<file path="config.mk">
export PLATFORM = asap7
export DESIGN_NAME = solar_sweep_tracker_flat
export DESIGN_NICKNAME = d
export VERILOG_FILES = /design/src/rtl/solar_sweep_tracker_if.sv /design/src/rtl/solar_sweep_tracker.sv /design/src/flat_wrapper.sv
export SDC_FILE = /design/constraint.sdc
export NUM_CORES = 1
export LEC_CHECK = 0
export BUFFER_PORTS_ARGS = -buffer_cell BUFx4_ASAP7_75t_R
export CAP_MARGIN = 20
export CELL_PAD_IN_SITES_DETAIL_PLACEMENT = 1
export CELL_PAD_IN_SITES_GLOBAL_PLACEMENT = 1
export CORE_AREA = 2 2 19.5 19.7
export CORNER = TC
export DETAILED_ROUTE_END_ITERATION = 10
export DIE_AREA = 0 0 21.5 21.7
export PLACE_DENSITY_LB_ADDON = 0.1
export SLEW_MARGIN = 20
export SYNTH_ARGS = -nofsm -noshare
export SYNTH_HDL_FRONTEND = slang
export SYNTH_SLANG_ARGS = --single-unit
</file>
<file path="constraint.sdc">
# times in ps, capacitances in fF
create_clock -name CLK -period 976 [get_ports CLK]
set_clock_uncertainty 5 [all_clocks]
set_input_delay 0 -clock CLK [delete_from_list [all_inputs] [get_ports CLK]]
set_output_delay 0 -clock CLK [all_outputs]
set_load 3 [all_outputs]
</file>
<file path="src/rtl/solar_sweep_tracker_if.sv">
// Bus bundle for the solar sweep tracker: button levels and ADC stream in,
// servo step pulses, status and positions out.
interface solar_sweep_tracker_if #(
   parameter int ADC_W = 12,
   parameter int POS_W = 8
);
   logic             BTN_L, BTN_R, BTN_U, BTN_D, BTN_C;
   logic [ADC_W-1:0] ADC_DATA;
   logic             ADC_VALID;
   logic             SERVO_L, SERVO_R, SERVO_U, SERVO_D;
   logic [2:0]       STAT;
   logic             BUSY, DONE;
   logic [POS_W-1:0] H_POS, V_POS;
   logic [ADC_W-1:0] MAX_VAL;

   // Stimulus side (buttons, ADC front end)
   modport master (
      output BTN_L, BTN_R, BTN_U, BTN_D, BTN_C, ADC_DATA, ADC_VALID,
      input  SERVO_L, SERVO_R, SERVO_U, SERVO_D, STAT, BUSY, DONE,
             H_POS, V_POS, MAX_VAL
   );

   // Tracker side
   modport slave (
      input  BTN_L, BTN_R, BTN_U, BTN_D, BTN_C, ADC_DATA, ADC_VALID,
      output SERVO_L, SERVO_R, SERVO_U, SERVO_D, STAT, BUSY, DONE,
             H_POS, V_POS, MAX_VAL
   );
endinterface

</file>
<file path="src/rtl/solar_sweep_tracker.sv">
// Two-axis sun tracker: manual jog plus a calibration that sweeps each axis
// down to 0 while recording the ADC peak, then steps back up to the peak.
// Optional macro SWEEP_AUTO_RETRACK_EN: start a calibration automatically
// after RETRACK_TICKS idle step ticks in manual mode.
module solar_sweep_tracker #(
   parameter int ADC_W         = 12,
   parameter int POS_W         = 8,
   parameter int H_STEPS       = 180,
   parameter int V_STEPS       = 90,
   parameter int STEP_DIV      = 100000,
   parameter int RETRACK_TICKS = 60000
) (
   input  logic                  CLK,
   input  logic                  RST_N,
   solar_sweep_tracker_if.slave  bus
);
   localparam int               PW       = $clog2(STEP_DIV);
   localparam logic [PW-1:0]    DIV_LAST = PW'(STEP_DIV - 1);
   localparam logic [POS_W-1:0] H_LAST   = POS_W'(H_STEPS - 1);
   localparam logic [POS_W-1:0] V_LAST   = POS_W'(V_STEPS - 1);
   localparam logic [POS_W-1:0] H_MID    = POS_W'(H_STEPS / 2);
   localparam logic [POS_W-1:0] V_MID    = POS_W'(V_STEPS / 2);

   typedef enum logic [2:0] {
      S_MAN  = 3'd0,
      S_HSW  = 3'd1,
      S_HMAX = 3'd2,
      S_VSW  = 3'd3,
      S_VMAX = 3'd4
   } state_t;

   state_t           state_q, state_d;
   logic [PW-1:0]    presc_q, presc_d;
   logic             btn_c_q;
   logic [ADC_W-1:0] sample_q;
   logic [ADC_W-1:0] best_val_q, best_val_d;
   logic [POS_W-1:0] best_pos_q, best_pos_d;
   logic [ADC_W-1:0] max_val_q, max_val_d;
   logic [POS_W-1:0] h_pos_q, h_pos_d, v_pos_q, v_pos_d;
   logic [ADC_W-1:0] cand_val;
   logic [POS_W-1:0] cand_pos;
   logic             tick, c_rise, start;
   logic             srv_l, srv_r, srv_u, srv_d, done;

   assign tick   = (presc_q == DIV_LAST);
   assign c_rise = bus.BTN_C & ~btn_c_q;

`ifdef SWEEP_AUTO_RETRACK_EN
   localparam int IW = $clog2(RETRACK_TICKS + 1);
   logic [IW-1:0] idle_q, idle_d;
   logic          any_btn, idle_hit;

   assign any_btn = bus.BTN_L | bus.BTN_R | bus.BTN_U | bus.BTN_D | bus.BTN_C;

   // Idle tick counter: any button or being outside MAN restarts it
   always_comb begin
      idle_d   = idle_q;
      idle_hit = 1'b0;
      if (state_q != S_MAN || any_btn) begin
         idle_d = '0;
      end else if (tick) begin
         if (idle_q == IW'(RETRACK_TICKS - 1)) begin
            idle_hit = 1'b1;
            idle_d   = '0;
         end else begin
            idle_d = idle_q + 1'b1;
         end
      end
   end

   // Idle counter register
   always_ff @(posedge CLK) begin
      if (!RST_N) idle_q <= '0;
      else        idle_q <= idle_d;
   end

   assign start = c_rise | idle_hit;
`else
   assign start = c_rise;
`endif

   // Next state, step pulses and peak tracking
   always_comb begin
      state_d    = state_q;
      h_pos_d    = h_pos_q;
      v_pos_d    = v_pos_q;
      best_val_d = best_val_q;
      best_pos_d = best_pos_q;
      max_val_d  = max_val_q;
      cand_val   = best_val_q;
      cand_pos   = best_pos_q;
      srv_l      = 1'b0;
      srv_r      = 1'b0;
      srv_u      = 1'b0;
      srv_d      = 1'b0;
      done       = 1'b0;
      case (state_q)
         S_MAN: begin
            if (start) begin
               // No jog on the start cycle; sweep begins from the current spot
               state_d    = S_HSW;
               best_val_d = '0;
               best_pos_d = h_pos_q;
            end else if (tick) begin
               srv_l = bus.BTN_L & ~bus.BTN_R & (h_pos_q != '0);
               srv_r = bus.BTN_R & ~bus.BTN_L & (h_pos_q < H_LAST);
               srv_d = bus.BTN_D & ~bus.BTN_U & (v_pos_q != '0);
               srv_u = bus.BTN_U & ~bus.BTN_D & (v_pos_q < V_LAST);
            end
         end
         S_HSW: begin
            if (c_rise) begin
               state_d = S_MAN;
            end else if (tick) begin
               // Strict compare: on a tie the earlier (higher) position wins
               if (sample_q > best_val_q) begin
                  cand_val = sample_q;
                  cand_pos = h_pos_q;
               end
               best_val_d = cand_val;
               best_pos_d = cand_pos;
               if (h_pos_q == '0) begin
                  max_val_d = cand_val;
                  state_d   = S_HMAX;
               end else begin
                  srv_l = 1'b1;
               end
            end
         end
         S_HMAX: begin
            if (c_rise) begin
               state_d = S_MAN;
            end else if (tick) begin
               if (h_pos_q == best_pos_q) begin
                  state_d    = S_VSW;
                  best_val_d = '0;
                  best_pos_d = v_pos_q;
               end else begin
                  srv_r = 1'b1;
               end
            end
         end
         S_VSW: begin
            if (c_rise) begin
               state_d = S_MAN;
            end else if (tick) begin
               if (sample_q > best_val_q) begin
                  cand_val = sample_q;
                  cand_pos = v_pos_q;
               end
               best_val_d = cand_val;
               best_pos_d = cand_pos;
               if (v_pos_q == '0) begin
                  max_val_d = cand_val;
                  state_d   = S_VMAX;
               end else begin
                  srv_d = 1'b1;
               end
            end
         end
         S_VMAX: begin
            if (c_rise) begin
               state_d = S_MAN;
            end else if (tick) begin
               if (v_pos_q == best_pos_q) begin
                  max_val_d = best_val_q;
                  done      = 1'b1;
                  state_d   = S_MAN;
               end else begin
                  srv_u = 1'b1;
               end
            end
         end
         default: state_d = S_MAN;
      endcase
      if (srv_l) h_pos_d = h_pos_q - 1'b1;
      if (srv_r) h_pos_d = h_pos_q + 1'b1;
      if (srv_d) v_pos_d = v_pos_q - 1'b1;
      if (srv_u) v_pos_d = v_pos_q + 1'b1;
   end

   // Prescaler restarts on every state change so the first step lands a full period later
   always_comb begin
      presc_d = presc_q + 1'b1;
      if (state_d != state_q || tick) presc_d = '0;
   end

   // State, positions, peak and sample registers
   always_ff @(posedge CLK) begin
      if (!RST_N) begin
         state_q    <= S_MAN;
         presc_q    <= '0;
         btn_c_q    <= 1'b0;
         sample_q   <= '0;
         best_val_q <= '0;
         best_pos_q <= '0;
         max_val_q  <= '0;
         h_pos_q    <= H_MID;
         v_pos_q    <= V_MID;
      end else begin
         state_q    <= state_d;
         presc_q    <= presc_d;
         btn_c_q    <= bus.BTN_C;
         if (bus.ADC_VALID) sample_q <= bus.ADC_DATA;
         best_val_q <= best_val_d;
         best_pos_q <= best_pos_d;
         max_val_q  <= max_val_d;
         h_pos_q    <= h_pos_d;
         v_pos_q    <= v_pos_d;
      end
   end

   assign bus.SERVO_L = srv_l;
   assign bus.SERVO_R = srv_r;
   assign bus.SERVO_U = srv_u;
   assign bus.SERVO_D = srv_d;
   assign bus.DONE    = done;
   assign bus.STAT    = state_q;
   assign bus.BUSY    = (state_q == S_HSW) || (state_q == S_HMAX) ||
                        (state_q == S_VSW) || (state_q == S_VMAX);
   assign bus.H_POS   = h_pos_q;
   assign bus.V_POS   = v_pos_q;
   assign bus.MAX_VAL = max_val_q;
endmodule

</file>
<file path="src/flat_wrapper.sv">
// flat-port wrapper written by rule: the top's interface ports become plain ports
module solar_sweep_tracker_flat 
#(
   parameter int ADC_W         = 12,
   parameter int POS_W         = 8,
   parameter int H_STEPS       = 180,
   parameter int V_STEPS       = 90,
   parameter int STEP_DIV      = 100000,
   parameter int RETRACK_TICKS = 60000
)
  (CLK, RST_N, bus_BTN_L, bus_BTN_R, bus_BTN_U, bus_BTN_D, bus_BTN_C, bus_ADC_DATA, bus_ADC_VALID, bus_SERVO_L, bus_SERVO_R, bus_SERVO_U, bus_SERVO_D, bus_STAT, bus_BUSY, bus_DONE, bus_H_POS, bus_V_POS, bus_MAX_VAL);
  solar_sweep_tracker_if #(.ADC_W(ADC_W), .POS_W(POS_W)) bus_i ();
  input  logic CLK;
  input  logic RST_N;
  input wire logic [$bits(bus_i.BTN_L)-1:0] bus_BTN_L;
  input wire logic [$bits(bus_i.BTN_R)-1:0] bus_BTN_R;
  input wire logic [$bits(bus_i.BTN_U)-1:0] bus_BTN_U;
  input wire logic [$bits(bus_i.BTN_D)-1:0] bus_BTN_D;
  input wire logic [$bits(bus_i.BTN_C)-1:0] bus_BTN_C;
  input wire logic [$bits(bus_i.ADC_DATA)-1:0] bus_ADC_DATA;
  input wire logic [$bits(bus_i.ADC_VALID)-1:0] bus_ADC_VALID;
  output wire logic [$bits(bus_i.SERVO_L)-1:0] bus_SERVO_L;
  output wire logic [$bits(bus_i.SERVO_R)-1:0] bus_SERVO_R;
  output wire logic [$bits(bus_i.SERVO_U)-1:0] bus_SERVO_U;
  output wire logic [$bits(bus_i.SERVO_D)-1:0] bus_SERVO_D;
  output wire logic [$bits(bus_i.STAT)-1:0] bus_STAT;
  output wire logic [$bits(bus_i.BUSY)-1:0] bus_BUSY;
  output wire logic [$bits(bus_i.DONE)-1:0] bus_DONE;
  output wire logic [$bits(bus_i.H_POS)-1:0] bus_H_POS;
  output wire logic [$bits(bus_i.V_POS)-1:0] bus_V_POS;
  output wire logic [$bits(bus_i.MAX_VAL)-1:0] bus_MAX_VAL;
  assign bus_i.BTN_L = bus_BTN_L;
  assign bus_i.BTN_R = bus_BTN_R;
  assign bus_i.BTN_U = bus_BTN_U;
  assign bus_i.BTN_D = bus_BTN_D;
  assign bus_i.BTN_C = bus_BTN_C;
  assign bus_i.ADC_DATA = bus_ADC_DATA;
  assign bus_i.ADC_VALID = bus_ADC_VALID;
  assign bus_SERVO_L = bus_i.SERVO_L;
  assign bus_SERVO_R = bus_i.SERVO_R;
  assign bus_SERVO_U = bus_i.SERVO_U;
  assign bus_SERVO_D = bus_i.SERVO_D;
  assign bus_STAT = bus_i.STAT;
  assign bus_BUSY = bus_i.BUSY;
  assign bus_DONE = bus_i.DONE;
  assign bus_H_POS = bus_i.H_POS;
  assign bus_V_POS = bus_i.V_POS;
  assign bus_MAX_VAL = bus_i.MAX_VAL;
  solar_sweep_tracker #(.ADC_W(ADC_W), .POS_W(POS_W), .H_STEPS(H_STEPS), .V_STEPS(V_STEPS), .STEP_DIV(STEP_DIV), .RETRACK_TICKS(RETRACK_TICKS)) u_core (.CLK(CLK), .RST_N(RST_N), .bus(bus_i));
endmodule
</file>
# After elaboration in Yosys (flattened, before gate mapping)
# Index checks and enable logic that the tools add are counted.
# totals
regBits	81
out_inout_bits	37
# op_classes
addsub	5
order_cmp	3
n_eq_ne	25
mux	75
bitwise_logic	15
reduce_logical	19
# ops
cell	n
$mux W12	16
$mux W8	14
$pmux W12 S3	2
$mux W3	13
$pmux W8 S4	1
$mux W1	24
$ne A2 B1 Y1 const B	12
$add A17 B1 Y17 const B	1
$eq A17 B17 Y1 const B	1
$add A8 B1 Y8 const B	2
$eq A8 B8 Y1	2
$logic_not A8 Y1	2
$reduce_bool A8 Y1	2
$sub A8 B1 Y8 const B	2
$pmux W3 S5	1
$gt A12 B12 Y1	1
$reduce_and A11 Y1	1
$ne A2 B2 Y1 const B	5
$reduce_and A10 Y1	1
$and A1 B1 Y1	9
$lt A8 B7 Y1 const B	1
$lt A8 B8 Y1 const B	1
$pmux W1 S2	4
$reduce_and A7 Y1	1
11 further kinds	23

# Longest topological paths before layout
# Gate-level depths: netlist (run 1).
# depth
depth_word	8
depth_mapped	13

# Worst setup path after synthesis (run 1)
# No wires, ideal clock.
# synth_path
path_type	register -> register
from	register u_core.presc_q[0]
to	register u_core.v_pos_q[6] (netlist: u_core.bus.V_POS[6])
arrival_ps	463.8
required_ps	953.1
slack_ps	489.2
stages_incl_launch_ff	14
cell_sequence	DFFHQNx1 > OR5x1 > OR5x1 > BUFx3 > NOR3x1 > OA211x2 > BUFx2 > INVx1 > FAx1 > OR4x1 > INVx1 > AO32x1 > XNOR2x2 > AND2x2
# synth_between
elab_chain_cells	5
# synth_lines
element	line_no	text
start: declaration	solar_sweep_tracker.sv:33	logic [PW-1:0] presc_q, presc_d;
start signal: assignment	solar_sweep_tracker.sv:202	presc_q <= presc_d;
$eq A17 B17 Y1 *	solar_sweep_tracker.sv:45	assign tick = (presc_q == DIV_LAST);
$mux W1, on equally long branches	solar_sweep_tracker.sv:164, solar_sweep_tracker.sv:104	
$mux W1, on equally long branches	solar_sweep_tracker.sv:162, solar_sweep_tracker.sv:99	
$pmux W1 S2 *	solar_sweep_tracker.sv:97	case (state_q)
named net bus_SERVO_U	flat_wrapper.sv:24	output wire logic [$bits(bus_i.SERVO_U)-1:0] bus_SERVO_U;
$mux W8 / $reduce_bool A2 Y1 (equally long branches)	-	
end signal: assignment	solar_sweep_tracker.sv:209	v_pos_q <= v_pos_d;
end: declaration	solar_sweep_tracker.sv:39	logic [POS_W-1:0] h_pos_q, h_pos_d, v_pos_q, v_pos_d;
# The timed path passes the listed nets; every way through them passes the cells marked *.
# A chain may end at the register's enable or synchronous reset.

# Final worst setup path (run 1)
# layout_path
from	register u_core.presc_q[0]
to	register u_core.h_pos_q[6] (netlist: u_core.bus.H_POS[6])
# layout_between
elab_chain_cells	5
# layout_lines
element	line_no	text
$eq A17 B17 Y1 *	solar_sweep_tracker.sv:45	
$mux W1, on equally long branches	solar_sweep_tracker.sv:133, solar_sweep_tracker.sv:104, solar_sweep_tracker.sv:114	
$mux W1, on equally long branches	solar_sweep_tracker.sv:131, solar_sweep_tracker.sv:99, solar_sweep_tracker.sv:112	
$pmux W1 S2	solar_sweep_tracker.sv:97	
$mux W8 / $reduce_bool A2 Y1 (equally long branches)	-	
end signal: assignment	solar_sweep_tracker.sv:208	h_pos_q <= h_pos_d;
end: declaration	solar_sweep_tracker.sv:39	
# Every way passes the cells marked *; elsewhere a longest branch is shown, timed or not.

==> flow_summary.toml, run 1 <==
[logic_synthesis]
synth_area_leaders = "DFFHQNx1 31%, NAND2x1 5.3%, XNOR2x2 4.9%"
synth_area_leader_cell = "DFFHQNx1"
yosys_most_used_dff = "DFFHQNx1"
yosys_warnings = 1
synthDistinctLibCells = 39
yosysTopAreaCellShare_pct = 31.40
synth_most_common_cell = "DFFHQNx1"
synthCells = 608
synthArstFlopShare_pct = 0
ys_seq_area_share_pct = 31.40
ys_seq_elements = 81
avgSynthCellArea_um2 = 0.1237
syn_area_um2 = 75.23
ys_top_cells_by_count = "81 x DFFHQNx1, 71 x INVx1, 46 x NAND2x1"
syn-num-nets = 630

[timing]
hold_viol_final = 0
period_needed_ps = 514.1
slew_headroom_pct = 48.30
slew_viol_final = 0
setup_violations = 0
max_freq_mhz = 1945
finalSetupTns_ps = 0
rsz0062_at_grt = "no"
hold_slack_ps = 5.102
setup_slack_ps = 461.9
fin_crit_sh_pct = 52.67
tightestPinTransition_ps = 165.4

[critical_path]
cp.required_ps = 1021
cp_max_fo = 9
end_kind = "flop"
critPathSlowestCell = "OR5x1"
critPathMostFrequentCell = "OR5x1"
path_class = "flop to flop"
startpoint_type = "flop"
crit_arrival_ps = 559
cp_top_family = "simple AND/OR/NAND/NOR gates"
crit_chain = "OR5x1 -> OR5x1 -> OR3x2 -> AO21x1 -> FAx1 -> NAND2x1 -> OR5x1 -> OA21x2 -> XNOR2x2 -> NAND2x1"
worst-path-buf-inv = 0
crit_path_max_incr_delay_ps = 73

[drt]
drt-pass1-iter-count = 4
via_per_inst = 7.038
wl_um = 1946
post_drt_wl_per_cell_um = 2.405
m2_length_um = 919
drt_iter0_drc = 145
post-route-drc-count = 0
final_antenna_net_count = 0
wl_m3_um = 885
via_count = 5694
wl_m4_um = 99

[global_routing]
m3_usage_pct = 9.204
grt_pass1_wl_um = 2968
grtUsagem4_pct = 1.234
grt_use_m2_pct = 12.71
grt_overflow = 0
grt_most_used_layer = "M2"
grt_max_degree = 55
grt_usage_pct = 5.006
grt_pass1_vias = 5289

[clock_network]
cts_buffers = 9
clock_sinks = 81
h-tree-depth = 3
clk_path_buf_depth = 2
postCtsSetupRepairBufs = 0
cts_tree = "built"
cts_resized = 0
clk_pin_slew_ps = 28
clk_latency_ps = 68
cts_root_buf = "BUFx4"

[cells_and_area]
area_delta_synth_final_pct = 15.91
final_nets = 699
drive_gt1_share_pct = 37.59
final_cells = 809
utilization_pct = 28.93
fin_area_um2 = 87.20
n_antenna_cell = 0

[placement]
pre_cts_slack_ps = 468.7
post-place-cells = 747
gp_congestion = 0.5469
io_buffers = 56
post_dp_cell_area_um2 = 81.31
dp_hpwl_um = 1481

[run_status]
status = "finished, final reports clean"

[floorplan]
die_y_um = 21.70
initial_utilization_pct = 24.96
rows = 64
dieArea_um2 = 466.6
ios = 57
dieWidth_um = 21.50
core_region_area_um2 = 301.4

[pwr]
ir_drop_mv = 0.9437
total_power_uw = 212.2
total_leakage_power_nw = 85.14
power_density_nw_per_um2 = 2433

[worst_hold_path]
hp-class = "primary input to flop"

[flow_run]
cap_violations = 0
[worst paths after layout]
check                           slack [ps]                     to                  start  cells past startpoint
worst min-delay path                     5     u_core.sample_q[3]        bus_ADC_DATA[3]                      5
worst max-delay path                   462    u_core.bus.H_POS[6]      u_core.presc_q[0]                     10
worst max register to register         462    u_core.bus.H_POS[6]      u_core.presc_q[0]                     10
worst min register to register          60  u_core.bus.MAX_VAL[0]  u_core.bus.MAX_VAL[0]                      3
[power breakdown]
part           internal [mW]  switching, mW
Clock                 0.0440         0.0366
Sequential            0.0994        0.00193
Combinational         0.0147         0.0154
[layout by cell type, fill, tap and decap left out, types with 12 or more instances in the layout]
cell	count
OA211x2	17
AO221x1	22
DFFHQNx1	81
AOI21x1	25
XOR2x2	15
BUFx4	65
OA21x2	22
NAND2x1	46
XNOR2x2	23
AND5x1	12
AND3x1	30
OAI21x1	18
AO21x1	37
BUFx2	49
INVx1	71
AND2x2	37
OR3x1	13
OR2x2	14
NOR2x1	21
[area by class of cell]
class / instances / area, um^2
clock buffer: 14 / 2.143
clock inverter: 1 / 0.3208
fill: 1630 / 214.2
inverter: 71 / 3.106
multi-input combinational: 411 / 45.14
sequential: 81 / 23.62
tap: 128 / 3.732
timing repair buffer: 103 / 9.142
[worst min-delay path, stage by stage]
cell     delay (ps)
BUFx4            22
INVx1            11
NAND2x1           9
OA211x2          34
BUFx2            19
[per-layer routing]
layer / share of wire, % / vias to the layer above
M1: - / 2251
M5: 2.1 / 0
M3: 45 / 207
M6: 0 / 0
M7: 0 / -
M4: 5.1 / 47
M2: 47 / 3189
[cell families (layout without fill, tap and decap cells)]
kind of cell             after synthesis  after routing  synth area share [%]
buffers and inverters                116            189                 8.605
AO/OA/AOI/OAI                        166            166                 25.89
flip-flops                            81             81                 31.40
AND/OR/NAND/NOR                      203            203                 25.00
XOR/XNOR                              40             40                 8.566
adder cells (fa/ha/maj)                2              2                0.5426
[state kept, by name, indices dropped and copies added (netlist names)]
register,count
u_core.best_pos_q,8
u_core.best_val_q,12
u_core.btn_c_q,1
u_core.bus.H_POS,8
u_core.bus.MAX_VAL,12
u_core.bus.STAT,3
u_core.bus.V_POS,8
u_core.presc_q,17
u_core.sample_q,12
[what timing repair did]
action / 4_1_cts / 5_1_grt
endpoints found under the hold margin: 23 / 3
setup endpoints to repair: 0 / 0
hold buffers: 46 / 1
Note: power is estimated with default switching activity, not from simulation.
==> run 2, diff against run 1 <==
==> constraint.sdc (replaced) <==
# times in ps, capacitances in fF
create_clock -name CLK -period 430 [get_ports CLK]
set_clock_uncertainty 5 [all_clocks]
set_input_delay 0 -clock CLK [delete_from_list [all_inputs] [get_ports CLK]]
set_output_delay 0 -clock CLK [all_outputs]
set_load 3 [all_outputs]
==> run 2 against run 1 <==
Worst hold slack improved by 1.6 ps. Total power rose by 130%. Design area rose by 3.5%. Sequential power rose by 130%. Global-route usage rose by 0.15 points. First-iteration DRC count fell by 39%. Die area did not move. Critical path type unchanged.
==> flow_summary.toml, run 2 (same netlist as run 1, synthesis figures left out) <==
[floorplan]
initial_utilization_pct = 24.96
die_y_um = 21.70
core_region_area_um2 = 301.4
dieWidth_um = 21.50
ios = 57
rows = 64
dieArea_um2 = 466.6

[drt]
final_antenna_net_count = 0
via_count = 5697
wl_um = 1965
post-route-drc-count = 0
post_drt_wl_per_cell_um = 2.328
via_per_inst = 6.750
drt_iter0_drc = 88
drt-pass1-iter-count = 4

[cells_and_area]
final_nets = 733
fin_area_um2 = 90.25
largest_reg_flops = 17
n_antenna_cell = 0
final_cell_mix = "81 x DFFHQNx1, 70 x INVx1, 65 x BUFx4"
drive_gt1_share_pct = 40.92
top_register = "u_core.presc_q"
area_delta_synth_final_pct = 19.96
final_common_cell = "DFFHQNx1"

[clock_network]
clk_path_buf_depth = 2
cts_root_buf = "BUFx4"
cts_buffers = 9
clock_sinks = 81
clk_latency_ps = 66
cts_tree = "built"
clk_pin_slew_ps = 26
postCtsSetupRepairBufs = 0
h-tree-depth = 3

[critical_path]
path_class = "flop to flop"
crit_arrival_ps = 454
cp.required_ps = 477
end_kind = "flop"
cp_max_fo = 4
startpoint_type = "flop"

[timing]
tightestPinTransition_ps = 114.5
setup_slack_ps = 23.07
max_freq_mhz = 2457
fin_crit_sh_pct = 94.63
setup_violations = 0
finalSetupTns_ps = 0
slew_headroom_pct = 64.21
slew_viol_final = 0
rsz0062_at_grt = "no"
hold_viol_final = 0
period_needed_ps = 406.9

[pwr]
ir_drop_mv = 1.903
power_density_nw_per_um2 = 5322
total_leakage_power_nw = 92.35

[global_routing]
m3_usage_pct = 9.336
grt_overflow = 0
grt_max_degree = 36
grtUsagem4_pct = 1.343
grt_usage_pct = 5.153
grt_pass1_vias = 5641
grt_pass1_wl_um = 3064
grt_use_m2_pct = 13.13
grt_most_used_layer = "M2"

[placement]
dp_hpwl_um = 1555
pre_cts_slack_ps = 23.01
gp_congestion = 0.5391
post_dp_cell_area_um2 = 84.86
io_buffers = 56

[worst_hold_path]
hp-class = "primary input to flop"

[run_status]
status = "finished, final reports clean"

[flow_run]
cap_violations = 0
==> run 2: cell types whose count changed in the layout (fill, tap and decap cells not counted), sizes merged <==
cell,change
BUF,+35
CKINVDC,-1
INV,+1
==> run 2: per-layer routing <==
metal / vias to the layer above / wire length [um]
M1: 2317 / -
M7: - / 0
M4: 48 / 100
M2: 3156 / 933
M3: 176 / 883
M5: 0 / 47
M6: 0 / 0
==> run 2: power by group <==
group	leakage, nW	switching, mW	internal, mW
clock network	3.04	0.0821	0.0977
registers	17.8	0.00391	0.226
logic	71.5	0.0358	0.0349
==> run 2: through the flow <==
stage	utilization (%)	total power, mW	hold slack (ps)	std cells
5_1_grt	29.94	0.4963	3.488	844
2_1_floorplan	-	0.2916	2.062	608
6_report	29.94	0.4803	6.652	844
3_3_place_gp	28.15	0.3038	32.02	785
4_1_cts	29.94	0.4862	4.503	844
3_5_place_dp	28.15	0.3040	31.82	785
==> run 2: area by class of cell <==
class	count	area [um^2]
sequential	81	23.62
clock buffer	15	2.158
clock inverter	1	0.1021
multi-input combinational	411	45.27
fill	1657	211.1
inverter	71	3.135
timing repair buffer	137	12.23
tap	128	3.732
==> run 2: timing repair <==
item | 4_1_cts | 5_1_grt
hold buffers | 43 | 0
resized for setup | 0 | 0
endpoints found under the hold margin | 32 | 0
==> run 2: final timing paths <==
kind / depth (start not counted) / end / start / slack (ps)
max reg2reg: 10 / u_core.bus.H_POS[6] / u_core.presc_q[0] / 23
min reg2reg: 3 / u_core.bus.MAX_VAL[9] / u_core.bus.MAX_VAL[9] / 61
max: 10 / u_core.bus.H_POS[6] / u_core.presc_q[0] / 23
min: 5 / u_core.sample_q[2] / bus_ADC_DATA[2] / 7
==> run 2: critical path, cell delays in order, from the launching register on <==
cell,delay [ps]
DFFHQNx1,58
OR5x1,54
OR5x1,44
OR3x2,41
AO21x1,31
FAx1,43
NAND2x1,15
OR5x1,43
OA21x2,20
XNOR2x2,26
NAND2x1,10
